`config.mk`:
```
export PLATFORM = asap7
export DESIGN_NAME = spi_slave_param
export DESIGN_NICKNAME = d
export VERILOG_FILES = /design/src/rtl/spi_slave_param.sv
export SDC_FILE = /design/constraint.sdc
export NUM_CORES = 1
export LEC_CHECK = 0
export ABC_AREA = 1
export BUFFER_PORTS_ARGS = -buffer_cell BUFx2_ASAP7_75t_R
export CAP_MARGIN = 20
export CORE_UTILIZATION = 50
export CORNER = BC
export DETAILED_ROUTE_END_ITERATION = 6
export PLACE_DENSITY = 0.71
export RECOVER_POWER = 50
export SYNTH_ARGS = -nofsm -noshare
export SYNTH_HDL_FRONTEND = slang
export SYNTH_SLANG_ARGS = --single-unit
```
`constraint.sdc`:
```
# times in ps, capacitances in fF
create_clock -name clk -period 570 [get_ports clk]
set_clock_uncertainty 20 [all_clocks]
set_input_delay 85.5 -clock clk [delete_from_list [all_inputs] [get_ports clk]]
set_output_delay 85.5 -clock clk [all_outputs]
set_load 1 [all_outputs]
```
`src/rtl/spi_slave_param.sv`:
```
// SPI slave front end: deserialises (DATA_W+2)-bit command frames from MOSI and
// serialises RAM read data onto MISO, flagging aborted or out-of-sequence frames.
module spi_slave_param #(
  parameter int DATA_W       = 8,
  parameter bit TX_MSB_FIRST = 1'b1
) (
  input  logic              clk,
  input  logic              rst_n,
  input  logic              SS_n,
  input  logic              MOSI,
  input  logic              tx_valid,
  input  logic [DATA_W-1:0] tx_data,
  output logic              MISO,
  output logic [DATA_W+1:0] rx_data,
  output logic              rx_valid,
  output logic              frame_err,
  output logic              busy
);
  localparam int FRAME_W = DATA_W + 2;
  localparam int CNT_W   = $clog2(FRAME_W + 1);
  localparam logic [CNT_W-1:0] LAST_RX = CNT_W'(FRAME_W - 1);
  localparam logic [CNT_W-1:0] LAST_TX = CNT_W'(DATA_W);

  typedef enum logic [2:0] {
    IDLE, CHK_CMD, WRITE, READ_ADD, READ_DATA, WAIT_TX, SEND, DONE
  } state_e;

  state_e               state_reg, state_next;
  logic [FRAME_W-2:0]   shift_reg, shift_next;
  logic [CNT_W-1:0]     cnt_reg, cnt_next;
  logic [DATA_W-1:0]    tx_shift_reg, tx_shift_next;
  logic                 rd_flag_reg, rd_flag_next;
  logic                 miso_reg, miso_next;
  logic [FRAME_W-1:0]   rx_data_reg, rx_data_next;
  logic                 rx_valid_reg, rx_valid_next;
  logic                 frame_err_reg, frame_err_next;
  logic [FRAME_W-1:0]   frame_full;
  logic [DATA_W-1:0]    tx_ordered;

  // Reorder tx_data once so the shifter always sends from its top bit.
  for (genvar gi = 0; gi < DATA_W; gi++) begin : g_order
    if (TX_MSB_FIRST) begin : g_msb
      assign tx_ordered[gi] = tx_data[gi];
    end else begin : g_lsb
      assign tx_ordered[gi] = tx_data[DATA_W-1-gi];
    end
  end

  assign frame_full = {shift_reg, MOSI};

  always_ff @(posedge clk or negedge rst_n) begin
    if (!rst_n) begin
      state_reg     <= IDLE;
      shift_reg     <= '0;
      cnt_reg       <= '0;
      tx_shift_reg  <= '0;
      rd_flag_reg   <= 1'b0;
      miso_reg      <= 1'b0;
      rx_data_reg   <= '0;
      rx_valid_reg  <= 1'b0;
      frame_err_reg <= 1'b0;
    end else begin
      state_reg     <= state_next;
      shift_reg     <= shift_next;
      cnt_reg       <= cnt_next;
      tx_shift_reg  <= tx_shift_next;
      rd_flag_reg   <= rd_flag_next;
      miso_reg      <= miso_next;
      rx_data_reg   <= rx_data_next;
      rx_valid_reg  <= rx_valid_next;
      frame_err_reg <= frame_err_next;
    end
  end

  always_comb begin
    state_next     = state_reg;
    shift_next     = shift_reg;
    cnt_next       = cnt_reg;
    tx_shift_next  = tx_shift_reg;
    rd_flag_next   = rd_flag_reg;
    miso_next      = miso_reg;
    rx_data_next   = rx_data_reg;
    rx_valid_next  = 1'b0;
    frame_err_next = 1'b0;
    case (state_reg)
      IDLE: begin
        miso_next = 1'b0;
        cnt_next  = '0;
        if (!SS_n) state_next = CHK_CMD;
      end
      CHK_CMD: begin
        if (SS_n) begin
          frame_err_next = 1'b1;
          miso_next      = 1'b0;
          state_next     = IDLE;
        end else begin
          shift_next = frame_full[FRAME_W-2:0];
          cnt_next   = CNT_W'(1);
          if (!MOSI)           state_next = WRITE;
          else if (rd_flag_reg) state_next = READ_DATA;
          else                 state_next = READ_ADD;
        end
      end
      WRITE, READ_ADD, READ_DATA: begin
        shift_next = frame_full[FRAME_W-2:0];
        cnt_next   = cnt_reg + CNT_W'(1);
        if (cnt_reg == LAST_RX) begin
          // Read commands must alternate: address (10) then data (11).
          if (state_reg == WRITE || frame_full[FRAME_W-2] == rd_flag_reg) begin
            rx_data_next  = frame_full;
            rx_valid_next = 1'b1;
            if (state_reg == READ_ADD) rd_flag_next = 1'b1;
            state_next = (state_reg == READ_DATA) ? WAIT_TX : DONE;
          end else begin
            frame_err_next = 1'b1;
            state_next     = DONE;
          end
          if (SS_n) state_next = IDLE;
        end else if (SS_n) begin
          frame_err_next = 1'b1;
          miso_next      = 1'b0;
          state_next     = IDLE;
        end
      end
      WAIT_TX: begin
        if (SS_n) begin
          frame_err_next = 1'b1;
          miso_next      = 1'b0;
          state_next     = IDLE;
        end else if (tx_valid) begin
          miso_next     = tx_ordered[DATA_W-1];
          tx_shift_next = {tx_ordered[DATA_W-2:0], 1'b0};
          cnt_next      = CNT_W'(1);
          state_next    = SEND;
        end
      end
      SEND: begin
        if (SS_n) begin
          frame_err_next = 1'b1;
          miso_next      = 1'b0;
          state_next     = IDLE;
        end else if (cnt_reg == LAST_TX) begin
          miso_next    = 1'b0;
          rd_flag_next = 1'b0;
          state_next   = DONE;
        end else begin
          miso_next     = tx_shift_reg[DATA_W-1];
          tx_shift_next = {tx_shift_reg[DATA_W-2:0], 1'b0};
          cnt_next      = cnt_reg + CNT_W'(1);
        end
      end
      DONE: begin
        miso_next = 1'b0;
        if (SS_n) state_next = IDLE;
      end
      default: state_next = IDLE;
    endcase
  end

  assign MISO      = miso_reg;
  assign rx_data   = rx_data_reg;
  assign rx_valid  = rx_valid_reg;
  assign frame_err = frame_err_reg;
  assign busy      = (state_reg != IDLE);

endmodule

```
Word level (Yosys, flattened, before mapping). Cells that the tools add are included.

Equal/unequal tests: 23. Reductions and logical operators: 17. Add/sub/neg operators: 1. Mux-type cells: 47.

Operators with widths (number): $mux W3 (11); $mux W8 (4); $ne A2 B2 Y1 const B (11); $mux W4 (5); $pmux W4 S5 (1); $pmux W3 S6 (1); $pmux W9 S2 (1); $mux W1 (17); $pmux W8 S2 (1); $eq A3 B3 Y1 const B (4); $reduce_and A6 Y1 (2); $mux W9 (1); $eq A4 B4 Y1 const B (2); $eq A3 B2 Y1 const B (2); $ne A3 B3 Y1 const B (2); $reduce_and A3 Y1 (2); $reduce_bool A2 Y1 (3); $reduce_or A3 Y1 (2); $pmux W1 S5 (1); $reduce_and A5 Y1 (1); $reduce_bool A5 Y1 (1); $add A4 B1 Y4 const B (1); $mux W2 (2); $pmux W1 S2 (2); other kinds (7) (8).

Register bits after elaboration: 38. Output and inout bits: 14. Input bits: 13.

Longest topological paths before layout. Gate-level depths: netlist (run 1).

Word-level depth: 6. Mapped depth: 9. Depth with buffers taken out: 8.

Least setup slack after synthesis (run 1). OpenSTA, ideal clock, no wires.

Kind: input-to-reg. From: input SS_n. To: register shift_reg[7]. Buffers on the path: 3. Cell stages on the path: 8. Arrival time: 213.9 ps. Library setup time: 14.7 ps. Slack: 321.5 ps. Cells stage by stage: BUFx4f INVx2 BUFx3 NAND2x1 NAND2x2 BUFx6f NAND2x1 OA21x2.

Longest elaborated chain between the ends: 2.

RTL lines: start, declared (RTL line 9) `input logic SS_n,`; $ne A2 B2 Y1 (no source line); $reduce_and A2 Y1 (no source line); end signal, assigned (RTL line 64) `shift_reg <= shift_next;`; end, declared (RTL line 29) `logic [FRAME_W-2:0] shift_reg, shift_next;`.

Every way passes these cells. A chain may end at the register's enable or synchronous reset.

Worst setup path after layout (run 1).
From: register state_reg[1]. To: output busy.

Longest elaborated chain between the ends: 1.

RTL lines: start, declared (RTL line 28) `state_e state_reg, state_next;`; start signal, assigned (RTL line 63) `state_reg <= state_next;`; $reduce_bool A3 Y1 (RTL line 164) `assign busy = (state_reg != IDLE);`; end, declared (RTL line 17) `output logic busy`.

Every way passes these cells.

==> summary.md, run 1 <==
| Metric | Value |
|---|---|
| CP required | 465 ps |
| Reg2reg start | state_reg[1]$_DFFE_PN0P_ |
| Main flop type after synthesis | DFFASRHQNx1 |
| Last element of the critical path | busy |
| GRT Overall Usage | 6.60% |
| Hold Vio Cnt, Final | 0 |
| Cells after Synth | 246 |
| Final ANT Viol Nets | 0 |
| Area leader, netlist | DFFASRHQNx1 |
| Die H | 10.2 um |
| Final worst path period need | 299 ps |
| Sum Neg Setup Slack | 0 ps |
| Cell family with the largest share of critical-path delay | flip-flops |
| IO Pins | 27 |
| Pwr dens | 10800 nW/um^2 |
| Power consumption | 418 uW |
| Largest net degree at the start of global routing | 38 |
| Clock slew at reported path FFs | 25 ps |
| CTS buffer count | 5 |
| Rows | 30 |
| Worst EP arrival | 193 ps |
| Worst reg-to-reg path cell count | 7 |
| # setup viols final | 0 |
| DRC | 0 |
| Max_cap viols | 0 |
| Fin crit share | 52.4% |
| Slew HR | 60.2% |
| Clock Tree Root | BUFx2 |
| Unrepaired setup endpoints after global routing | false |
| Cell area after synthesis | 34.0 sq um |
| DR WL/cell | 1.37 um |
| N_diodes | 0 |
| Final wirelength | 503 um |
| Tightest Pin Transition | 127 ps |
| Sequential share of the synthesized area | 41.3% |
| Vias | 2122 |
| Layout cell share with drive strength beyond 1 | 22.5% |
| Routed length on M4 | 53 um |
| Yosys warning count | 1 |
| Share of the synthesized area in the top cell type | 41.3% |
| CP max-delay cell | DFFASRHQNx1 |
| Via/cell ratio | 5.78 |
| CTS H-tree lvls | 2 |
| Clock Latency Late Sink | 39 ps |
| Avg Cell Area, Syn | 0.138 sq um |
| Max FFs per register | 10 |
| Remaining global-route overflow | 0 |
| Number of global-route vias before repair | 1962 |
| Pre-antenna DRT Iters | 2 |
| Routed wl M3 | 233 um |
| CP Cell Sequence | NAND2x2 > NOR2x1 > INVx1 > BUFx2 |
| DP HPWL | 385 um |
| Multi-input gate area | 16.9 sq um |
| LEAKAGE | 0.0187 uW |
| CTS tree | done |
| Area contributors post-synth | DFFASRHQNx1 41%, NOR2x1 9.5%, OAI21x1 8.9% |
| Standard cell core area | 66.5 sq um |
| Worst Hold Class | register to register |
| Kind of end point of the critical path | output pin |
| Worst path bufs/invs | 2 |
| Async S/R FF share, synth | 100% |
| Number of port buffers | 26 |
| CTS Sinks | 37 |
| Fmax | 3.35 GHz |
| Cell variety after synth | 33 |
| Nets@finish | 319 |
| Gpl congestion | 0.550 |
| Commonest cells after routing, fill and taps aside | 37 x DFFASRHQNx1, 37 x TIEHIx1, 37 x NOR2x1, 31 x BUFx2 |
| Fillers | 396 |
| Reg2reg setup slack | 306 ps |
| Status | finished, final reports clean |
| Die area | 105 sq um |
| CP Launch Type | register |
| First-pass GRT wire length | 874 um |
| Worst path depth | 4 |
| CP Launch Point | state_reg[1]$_DFFE_PN0P_ |
| Clock Path Buffers | 2 |
| CTS resizes | 0 |
| DR iter-0 viols | 54 |
| Storage element area | 14.0 sq um |
| Area delta synth->final | 14.3% |
| DRT M2 WL | 203 um |
| WS Path Type | register to output pin |
| Yosys reg bits | 37 |
| Reg-to-reg critical path endpoint | rx_data[9]$_DFFE_PN0P_ |
| Die W | 10.2 um |
| Worst-path fanout max | 9 |
| Post-CTS setup buffers | 0 |
| Max Slew Vio Count | 0 |
| Crit path largest cell delay | 82 ps |
| Starting Density | 51.1% |
| VDD IR max | 0.00194 V |
| Hold_buf cts | 0 |
how the worst min path moves through the flow:
stage                           startpoint                           to  slack (ps)  depth (start not counted)
2_1_floorplan  tx_shift_reg[5]$_DFFE_PN0P_  tx_shift_reg[5]$_DFFE_PN0P_          18                          1
3_3_place_gp   tx_shift_reg[5]$_DFFE_PN0P_  tx_shift_reg[5]$_DFFE_PN0P_          19                          1
3_5_place_dp   tx_shift_reg[5]$_DFFE_PN0P_  tx_shift_reg[5]$_DFFE_PN0P_          19                          1
4_1_cts        tx_shift_reg[5]$_DFFE_PN0P_  tx_shift_reg[5]$_DFFE_PN0P_          20                          1
5_1_grt        tx_shift_reg[4]$_DFFE_PN0P_  tx_shift_reg[4]$_DFFE_PN0P_          21                          1
6_report       tx_shift_reg[5]$_DFFE_PN0P_  tx_shift_reg[5]$_DFFE_PN0P_          20                          1
cell usage after synthesis (2+ instances only):
library cell and count:
OAI21x1 26, NAND2x2 11, NAND3x1 4, OA21x2 5
NAND2x1 21, INVx2 4, DFFASRHQNx1 37, AO21x1 30
AND2x2 4, INVx1 30, BUFx6f 3, BUFx4f 2
AND3x1 2, AOI211x1 2, AOI21x1 6, BUFx3 2
NOR2x2 4, OR4x1 2, NOR2x1 37
area by class of cell:
class	instances	share of cell area [%]
flip-flops and latches	37	36.1
multi-input cells	162	43.4
clock buffers	7	1.84
inverters	37	4.77
repair buffers	26	4.88
clock inverters	1	0.263
well taps	60	4.51
tie cells	37	4.17
metal layers:
layer / up-vias / part of all wire, % / track usage [%]
M4: 15 / 11 / 2.60
M2: 1142 / 40 / 15.7
M6: 0 / 0 / 0
M7: - / 0 / 0
M5: 0 / 2.4 / 1.79
M1: 862 / - / -
M3: 103 / 46 / 12.4
per-stage QoR:
step / hold slack (ps) / std cells / utilization, % / cell area [sq um] / worst slack, ps
after floorplan: 18.1 / 282 / - / 35.5 / 321
after global placement: 19.2 / 359 / 57.2 / 38.0 / 295
after detailed placement: 19.5 / 359 / 57.2 / 38.0 / 290
after CTS: 20.0 / 367 / 58.4 / 38.8 / 271
after global routing: 20.7 / 367 / 58.4 / 38.8 / 266
final: 19.6 / 367 / 58.4 / 38.8 / 271
report_power, final:
group	switching [uW]	internal [uW]	total [uW]
Combinational	121	76.0	197
Sequential	39.0	119	158
Clock	34.0	29.1	63.2
Total	194	224	418
logic make-up after synthesis:
kind of cell	after synthesis	share of synthesized area (%)
flip-flops	37	41.3
other	1	0.129
AND/OR/NAND/NOR	89	26.7
AO/OA/AOI/OAI	71	22.0
buffers and inverters	46	8.93
XOR/XNOR	2	0.944
Note: power is estimated with default switching activity, not from simulation.
==> run 2, diff against run 1 <==
Settings changed: ABC_AREA 1 to 0, PLACE_DENSITY 0.71 to 0.74.
Clock period 570 ps to 260 ps, I/O delays scaled along.
==> run 2 against run 1 <==
Compared with the run above:
- critical path depth increased by 2
- area after synthesis is 12% lower
- combinational power shrank 9%
- design area is 8.4% lower
- synthesized cell count decreased by 17%
- via count fell by 3.7%
- worst setup slack worse by 240 ps
- power grew 43%
- non-clock buffer count increased by 8
==> summary.md, run 2 <==
| Metric | Value |
|---|---|
| Clock Latency Late Sink | 38 ps (was 39 ps) |
| CP max-delay cell | DFFASRHQNx1 (unchanged) |
| Net Sw Frac | 34.0% (was 46.4%) |
| Sequential share of the synthesized area | 47.2% (was 41.3%) |
| Area contributors post-synth | DFFASRHQNx1 47%, AOI21x1 7.1%, NAND2x1 6.5% (was DFFASRHQNx1 41%, NOR2x1 9.5%, OAI21x1 8.9%) |
| Rows | 28 (was 30) |
| Clock Power Share | 25.7% (was 15.1%) |
| Tightest Pin Transition | 129 ps (was 127 ps) |
| Layout cell share with drive strength beyond 1 | 34.7% (was 22.5%) |
| CTS resizes | 0 (unchanged) |
| Routed wl M3 | 237 um (was 233 um) |
| Cells after Synth | 204 (was 246) |
| Max_cap viols | 0 (unchanged) |
| P_sw | 203 uW (was 194 uW) |
| Worst-path fanout max | 7 (was 9) |
| DRT M2 WL | 191 um (was 203 um) |
| Multi-input gate area | 13.6 sq um (was 16.9 sq um) |
| Yosys warning count | 1 (unchanged) |
| DR WL/cell | 1.45 um (was 1.37 um) |
| Max Slew Vio Count | 0 (unchanged) |
| CTS H-tree lvls | 2 (unchanged) |
| Area leader, netlist | DFFASRHQNx1 (unchanged) |
| CTS Sinks | 37 (unchanged) |
| Nets@finish | 286 (was 319) |
| WS Path Type | register to register (was register to output pin) |
| IO Pins | 27 (unchanged) |
| Routed length on M4 | 33 um (was 53 um) |
| Reg2reg setup slack | 28 ps (was 306 ps) |
| CP required | 266 ps (was 465 ps) |
| Reg2reg start | cnt_reg[0]$_DFFE_PN0P_ (was state_reg[1]$_DFFE_PN0P_) |
| Final ANT Viol Nets | 0 (unchanged) |
| Storage element area | 14.0 sq um (unchanged) |
| Die H | 9.71 um (was 10.2 um) |
| Worst EP arrival | 238 ps (was 193 ps) |
| Crit path largest cell delay | 62 ps (was 82 ps) |
| Synth cell count leaders | 37 x DFFASRHQNx1, 26 x INVx1, 22 x NAND2x1 (was 37 x DFFASRHQNx1, 37 x NOR2x1, 30 x AO21x1, 30 x INVx1, 26 x OAI21x1) |
| Clock Tree Root | BUFx2 (unchanged) |
| Hold wc startpoint | tx_valid (was tx_shift_reg[5]$_DFFE_PN0P_) |
| GRT Overall Usage | 6.47% (was 6.60%) |
| Largest net degree at the start of global routing | 38 (unchanged) |
| Fmax | 4.32 GHz |
| Cell area after layout | 35.6 sq um (was 38.8 sq um) |
| Hold_buf cts | 5 (was 0) |
| Most numerous cell in the Yosys netlist | DFFASRHQNx1 |
| Die W | 9.71 um (was 10.2 um) |
| DP HPWL | 352 um (was 385 um) |
| Area delta synth->final | 19.6% (was 14.3%) |
| CTS tree | done (unchanged) |
| Status | finished, final reports clean (unchanged) |
| Slew HR | 59.6% (was 60.2%) |
| Gpl congestion | 0.520 (was 0.550) |
| Pwr dens | 16800 nW/um^2 (was 10800 nW/um^2) |
| Fin crit share | 89.1% |
| Async S/R FF share, synth | 100% (unchanged) |
| Worst Hold Class | input pin to register (was register to register) |
| Clock slew at reported path FFs | 25 ps (about the same) |
| First-pass GRT wire length | 819 um (was 874 um) |
| Post-Place Cell Area | 34.3 sq um (was 38.0 sq um) |
| Starting Density | 51.3% (was 51.1%) |
| LEAKAGE | 0.0184 uW (was 0.0187 uW) |
| Share of the synthesized area in the top cell type | 47.2% (was 41.3%) |
| VDD IR max | 0.00319 V (was 0.00194 V) |
| DR iter-0 viols | 40 (was 54) |
| Avg Cell Area, Syn | 0.146 sq um (was 0.138 sq um) |
| Via/cell ratio | 6.19 (was 5.78) |
| Number of port buffers | 26 (unchanged) |
| Hold Vio Cnt, Final | 0 (unchanged) |
| Hold-critical path depth | 3 (was 1) |
| Sum Neg Setup Slack | 0 ps (unchanged) |
| Reg-to-reg critical path endpoint | tx_shift_reg[1]$_DFFE_PN0P_ (was rx_data[9]$_DFFE_PN0P_) |
| WHS Endpoint | state_reg[1]$_DFFE_PN0P_ (was tx_shift_reg[5]$_DFFE_PN0P_) |
| Cell variety after synth | 32 (was 33) |
| Register share of total power | 44.3% (was 37.8%) |
| Main flop type after synthesis | DFFASRHQNx1 (unchanged) |
| Gate power share | 30.0% (was 47.1%) |
| Unrepaired setup endpoints after global routing | false (unchanged) |
| Worst reg-to-reg path cell count | 6 (was 7) |
| Post-CTS setup buffers | 0 (unchanged) |
| Internal power | 395 uW (was 224 uW) |
| Clock Path Buffers | 2 (unchanged) |
| # setup viols final | 0 (unchanged) |
| Yosys reg bits | 37 (unchanged) |
| CP Cell Sequence | INVx3 > OR4x2 > AND2x4 > AOI22x1 > AO32x1 > BUFx2 (was NAND2x2 > NOR2x1 > INVx1 > BUFx2) |
| N_diodes | 0 (unchanged) |
| Vias | 2044 (was 2122) |
| Final worst path period need | 232 ps |
| CP Launch Type | register (unchanged) |
| Number of global-route vias before repair | 1898 (was 1962) |
| Fillers | 336 (was 396) |
| DRC | 0 (unchanged) |
| Kind of end point of the critical path | register (was output pin) |
| Max FFs per register | 10 (unchanged) |
| Cell area after synthesis | 29.7 sq um (was 34.0 sq um) |
| CTS buffer count | 5 (unchanged) |
| Final wirelength | 479 um (was 503 um) |
| Remaining global-route overflow | 0 (unchanged) |
| Pre-antenna DRT Iters | 4 (was 2) |
| Die area | 94.3 sq um (was 105 sq um) |
| Commonest cells after routing, fill and taps aside | 37 x DFFASRHQNx1, 37 x TIEHIx1, 37 x BUFx2, 26 x INVx1, 22 x NAND2x1 (was 37 x DFFASRHQNx1, 37 x TIEHIx1, 37 x NOR2x1, 31 x BUFx2) |
| Standard cell core area | 58.0 sq um (was 66.5 sq um) |
[run 2: cell count changes after synthesis, sizes merged, moves of 7 or more]
cell / before / now
OAI21: 26 / 3
INV: 37 / 27
OA211: 1 / 11
NOR2: 41 / 6
AO21: 30 / 7
AND2: 4 / 17
NAND2: 32 / 22
AO32: 0 / 7
AOI21: 6 / 18
OA21: 5 / 18
[run 2: layout make-up]
| class | instances | area share [%] |
|---|---|---|
| clock buffer | 8 | 2.54 |
| inverter | 27 | 3.40 |
| multi-input combinational | 131 | 38.4 |
| sequential | 37 | 39.4 |
| tap | 56 | 4.59 |
| tie | 37 | 4.55 |
| timing repair buffer | 34 | 7.09 |
[run 2: critical path: cells and delay by family, from the launching register on]
kind / cells / cell delay (ps)
flip-flops: 1 / 62
AND/OR/NAND/NOR: 2 / 59
AO/OA/AOI/OAI: 2 / 55
buffers and inverters: 2 / 23
[run 2: worst max-delay path by stage]
stage,cells after the start,end,slack [ps],start
after floorplan,5,tx_shift_reg[1]$_DFFE_PN0P_,56,cnt_reg[0]$_DFFE_PN0P_
final,6,tx_shift_reg[1]$_DFFE_PN0P_,28,cnt_reg[0]$_DFFE_PN0P_
after global routing,6,tx_shift_reg[1]$_DFFE_PN0P_,24,cnt_reg[0]$_DFFE_PN0P_
after global placement,5,tx_shift_reg[4]$_DFFE_PN0P_,40,state_reg[2]$_DFFE_PN0P_
after detailed placement,5,tx_shift_reg[4]$_DFFE_PN0P_,40,state_reg[2]$_DFFE_PN0P_
after CTS,6,tx_shift_reg[1]$_DFFE_PN0P_,29,cnt_reg[0]$_DFFE_PN0P_
[run 2: cell families after synthesis]
| kind of cell | share of synthesized area [%] |
|---|---|
| AO/OA/AOI/OAI | 27.3 |
| XOR/XNOR | 0.539 |
| buffers and inverters | 6.77 |
| flip-flops | 47.2 |
| other | 0.147 |
| AND/OR/NAND/NOR | 18.1 |
[run 2: metrics by stage]
| stage | power, uW | utilization [%] | setup slack [ps] | hold slack [ps] | cells |
|---|---|---|---|---|---|
| final | 598 | 61.3 | 28.3 | 1.73 | 330 |
| after global routing | 617 | 61.3 | 23.9 | 0.0895 | 330 |
| after CTS | 601 | 61.3 | 29.4 | 0.0664 | 330 |
| after detailed placement | 449 | 59.2 | 39.7 | 18.6 | 317 |
| after global placement | 448 | 59.2 | 39.6 | 18.3 | 317 |
| after floorplan | 417 | - | 56.2 | 2.10 | 240 |
[run 2: layer usage]
metal | up-vias | GRT usage [%] | share of wire (%)
M1 | 802 | - | -
M2 | 1111 | 14.1 | 40
M3 | 109 | 13.0 | 49
M4 | 22 | 2.07 | 6.9
M5 | 0 | 2.42 | 3.3
M6 | 0 | 0 | 0
M7 | - | 0 | 0
[run 2: power by group through the flow]
stage	combinational [uW]	sequential [uW]	clock (uW)
5_1_grt	188	268	161
6_report	180	265	154
4_1_cts	180	265	156
2_1_floorplan	151	266	0
3_5_place_dp	178	271	0
3_3_place_gp	177	271	0
==> run 3, diff against run 2 <==
Settings changed: CORE_MARGIN set to 1.5.
==> run 3 against run 2 <==
Compared with the run above:
- cell count did not move
- non-clock buffer count stayed put
- combinational power about the same
==> summary.md, run 3 (synthesis gave the netlist of run 2 again) <==
| Metric | Value |
|---|---|
| Nets@finish | 286 (unchanged) |
| IO Pins | 27 (unchanged) |
| Via/cell ratio | 6.30 (was 6.19) |
| Worst reg-to-reg path cell count | 6 (unchanged) |
| Crit path largest cell delay | 62 ps (about the same) |
| Die W | 10.7 um (was 9.71 um) |
| Fmax | 4.35 GHz (was 4.32 GHz) |
| Tightest Pin Transition | 126 ps (was 129 ps) |
| Routing usage on M4 | 1.97% (was 2.07%) |
| Pre-antenna DRT Iters | 4 (unchanged) |
| Post-CTS setup buffers | 0 (unchanged) |
| Largest net degree at the start of global routing | 38 (unchanged) |
| LEAKAGE | 0.0181 uW (was 0.0184 uW) |
| Number of port buffers | 26 (unchanged) |
| GRT Overall Usage | 5.55% (was 6.47%) |
| DR iter-0 viols | 89 (was 40) |
| Layout cell share with drive strength beyond 1 | 34.7% (unchanged) |
| Gpl congestion | 0.528 (was 0.520) |
| Hold slack | 1.52 ps (was 1.73 ps) |
| N_diodes | 0 (unchanged) |
| Worst-path fanout max | 7 (unchanged) |
| Remaining global-route overflow | 0 (unchanged) |
| Die H | 10.7 um (was 9.71 um) |
| Clock Tree Root | BUFx2 (unchanged) |
| CP Launch Point | cnt_reg[0]$_DFFE_PN0P_ (unchanged) |
| DP HPWL | 374 um (was 352 um) |
| Reg2reg setup slack | 30 ps (was 28 ps) |
| Pwr dens | 16000 nW/um^2 (was 16800 nW/um^2) |
| CP Cell Sequence | INVx3 > OR4x2 > AND2x4 > AOI22x1 > AO32x1 > BUFx2 (unchanged) |
| Fillers | 319 (was 336) |
| Rows | 28 (unchanged) |
| Reg-to-reg critical path endpoint | tx_shift_reg[1]$_DFFE_PN0P_ (unchanged) |
| Die area | 115 sq um (was 94.3 sq um) |
| Worst path depth | 6 (unchanged) |
| Final Util | 61.0% (was 61.3%) |
| # setup viols final | 0 (unchanged) |
| Final ANT Viol Nets | 0 (unchanged) |
| Area delta synth->final | 18.9% (was 19.6%) |
| Commonest cells after routing, fill and taps aside | 37 x DFFASRHQNx1, 37 x TIEHIx1, 37 x BUFx2, 26 x INVx1, 22 x NAND2x1 (unchanged) |
| CP Launch Type | register (unchanged) |
| DR WL/cell | 1.52 um (was 1.45 um) |
| Clock Latency Late Sink | 38 ps (about the same) |
| Kind of end point of the critical path | register (unchanged) |
| Most used routing layer | M2 (unchanged) |
| Starting Density | 51.3% (unchanged) |
| CP required | 268 ps (was 266 ps) |
| CP max-delay cell | DFFASRHQNx1 (unchanged) |
| M3 Usage GRT | 11.0% (was 13.0%) |
| Unrepaired setup endpoints after global routing | false (unchanged) |
| M2 Usage GRT | 12.3% (was 14.1%) |
| CTS H-tree lvls | 2 (unchanged) |
| Cell family with the largest share of critical-path delay | flip-flops (unchanged) |
| CTS Sinks | 37 (unchanged) |
| Hold Vio Cnt, Final | 0 (unchanged) |
| Max FFs per register | 10 (unchanged) |
| Last element of the critical path | tx_shift_reg[1]$_DFFE_PN0P_ (unchanged) |
| WS Path Type | register to register (unchanged) |
| Final wirelength | 502 um (was 479 um) |
| Max Slew Vio Count | 0 (unchanged) |
| Max_cap viols | 0 (unchanged) |
| Number of global-route vias before repair | 1875 (was 1898) |
| Worst path bufs/invs | 2 (unchanged) |
| Vias | 2079 (was 2044) |
| DRC | 0 (unchanged) |
| Power consumption | 566 uW (was 598 uW) |
| CTS tree | done (unchanged) |
| Final worst path period need | 230 ps (was 232 ps) |
| First-pass GRT wire length | 833 um (was 819 um) |
| Status | finished, final reports clean (unchanged) |
| Reg2reg start | cnt_reg[0]$_DFFE_PN0P_ (unchanged) |
| Slew HR | 60.5% (was 59.6%) |
| CTS buffer count | 5 (unchanged) |
| Worst EP arrival | 238 ps (about the same) |
| Standard cell core area | 58.0 sq um (unchanged) |
| VDD IR max | 0.00325 V (was 0.00319 V) |
| Worst Hold Class | input pin to register (unchanged) |
| Fin crit share | 88.3% (was 89.1%) |
| Clock Path Buffers | 2 (unchanged) |
| Clock slew at reported path FFs | 25 ps (about the same) |
| Sum Neg Setup Slack | 0 ps (unchanged) |
run 3: cell count changes in the layout (fill, tap and decap cells not counted):
cell    change
INVx3       +1
BUFx12      -2
BUFx8       +1
run 3: worst min path at each step:
stage	start	endpoint	slack, ps	depth (start not counted)
floorplan	rst_n	MISO$_DFFE_PN0P_	2	0
global placement	tx_shift_reg[5]$_DFFE_PN0P_	tx_shift_reg[5]$_DFFE_PN0P_	18	1
detailed placement	tx_shift_reg[3]$_DFFE_PN0P_	tx_shift_reg[3]$_DFFE_PN0P_	19	1
CTS	tx_valid	state_reg[1]$_DFFE_PN0P_	0.7	3
global route	tx_valid	state_reg[1]$_DFFE_PN0P_	0.2	3
finish	tx_valid	state_reg[1]$_DFFE_PN0P_	2	3
run 3: worst register-to-register path, stage delays in order (launching register included):
cell and delay [ps]:
DFFASRHQNx1 62, INVx3 10, OR4x2 40, AND2x4 20, AOI22x1 27, AO32x1 28, BUFx2 13
run 3: report_power, final:
group	internal, uW	total, uW	switching, uW
sequential	224	268	43.4
clock	50.2	121	70.7
combinational	87.9	177	89.5
run 3: per-stage QoR:
stage | setup WS, ps | cell area [sq um] | instances
5_1_grt | 25.4 | 35.3 | 330
3_5_place_dp | 41.2 | 34.3 | 317
6_report | 30.4 | 35.3 | 330
3_3_place_gp | 43.9 | 34.3 | 317
4_1_cts | 30.0 | 35.3 | 330
2_1_floorplan | 56.2 | 31.3 | 240
run 3: cell type report:
| cell class | instances | area [sq um] | area share [%] |
|---|---|---|---|
| Clock buffer | 7 | 0.612 | 1.73 |
| Clock inverter | 1 | 0.0729 | 0.206 |
| Inverter | 27 | 1.21 | 3.42 |
| Multi-Input combinational cell | 131 | 13.6 | 38.6 |
| Sequential cell | 37 | 14.0 | 39.7 |
| Tap cell | 56 | 1.63 | 4.62 |
| Tie cell | 37 | 1.62 | 4.58 |
| Timing Repair Buffer | 34 | 2.52 | 7.14 |
run 3: routing by layer:
layer  share of wire, %  wire length (um)  vias to the layer above
M4                  7.0                35                       18
M2                   38               192                     1160
M1                    -                 -                      802
M3                   51               258                       99
M7                    0                 0                        -
M5                  3.0                15                        0
M6                    0                 0                        0
run 3: what timing repair did:
action | CTS | global route
endpoints found under the hold margin | 6 | 0
hold buffers | 5 | 0
gates resized for setup | 0 | 0
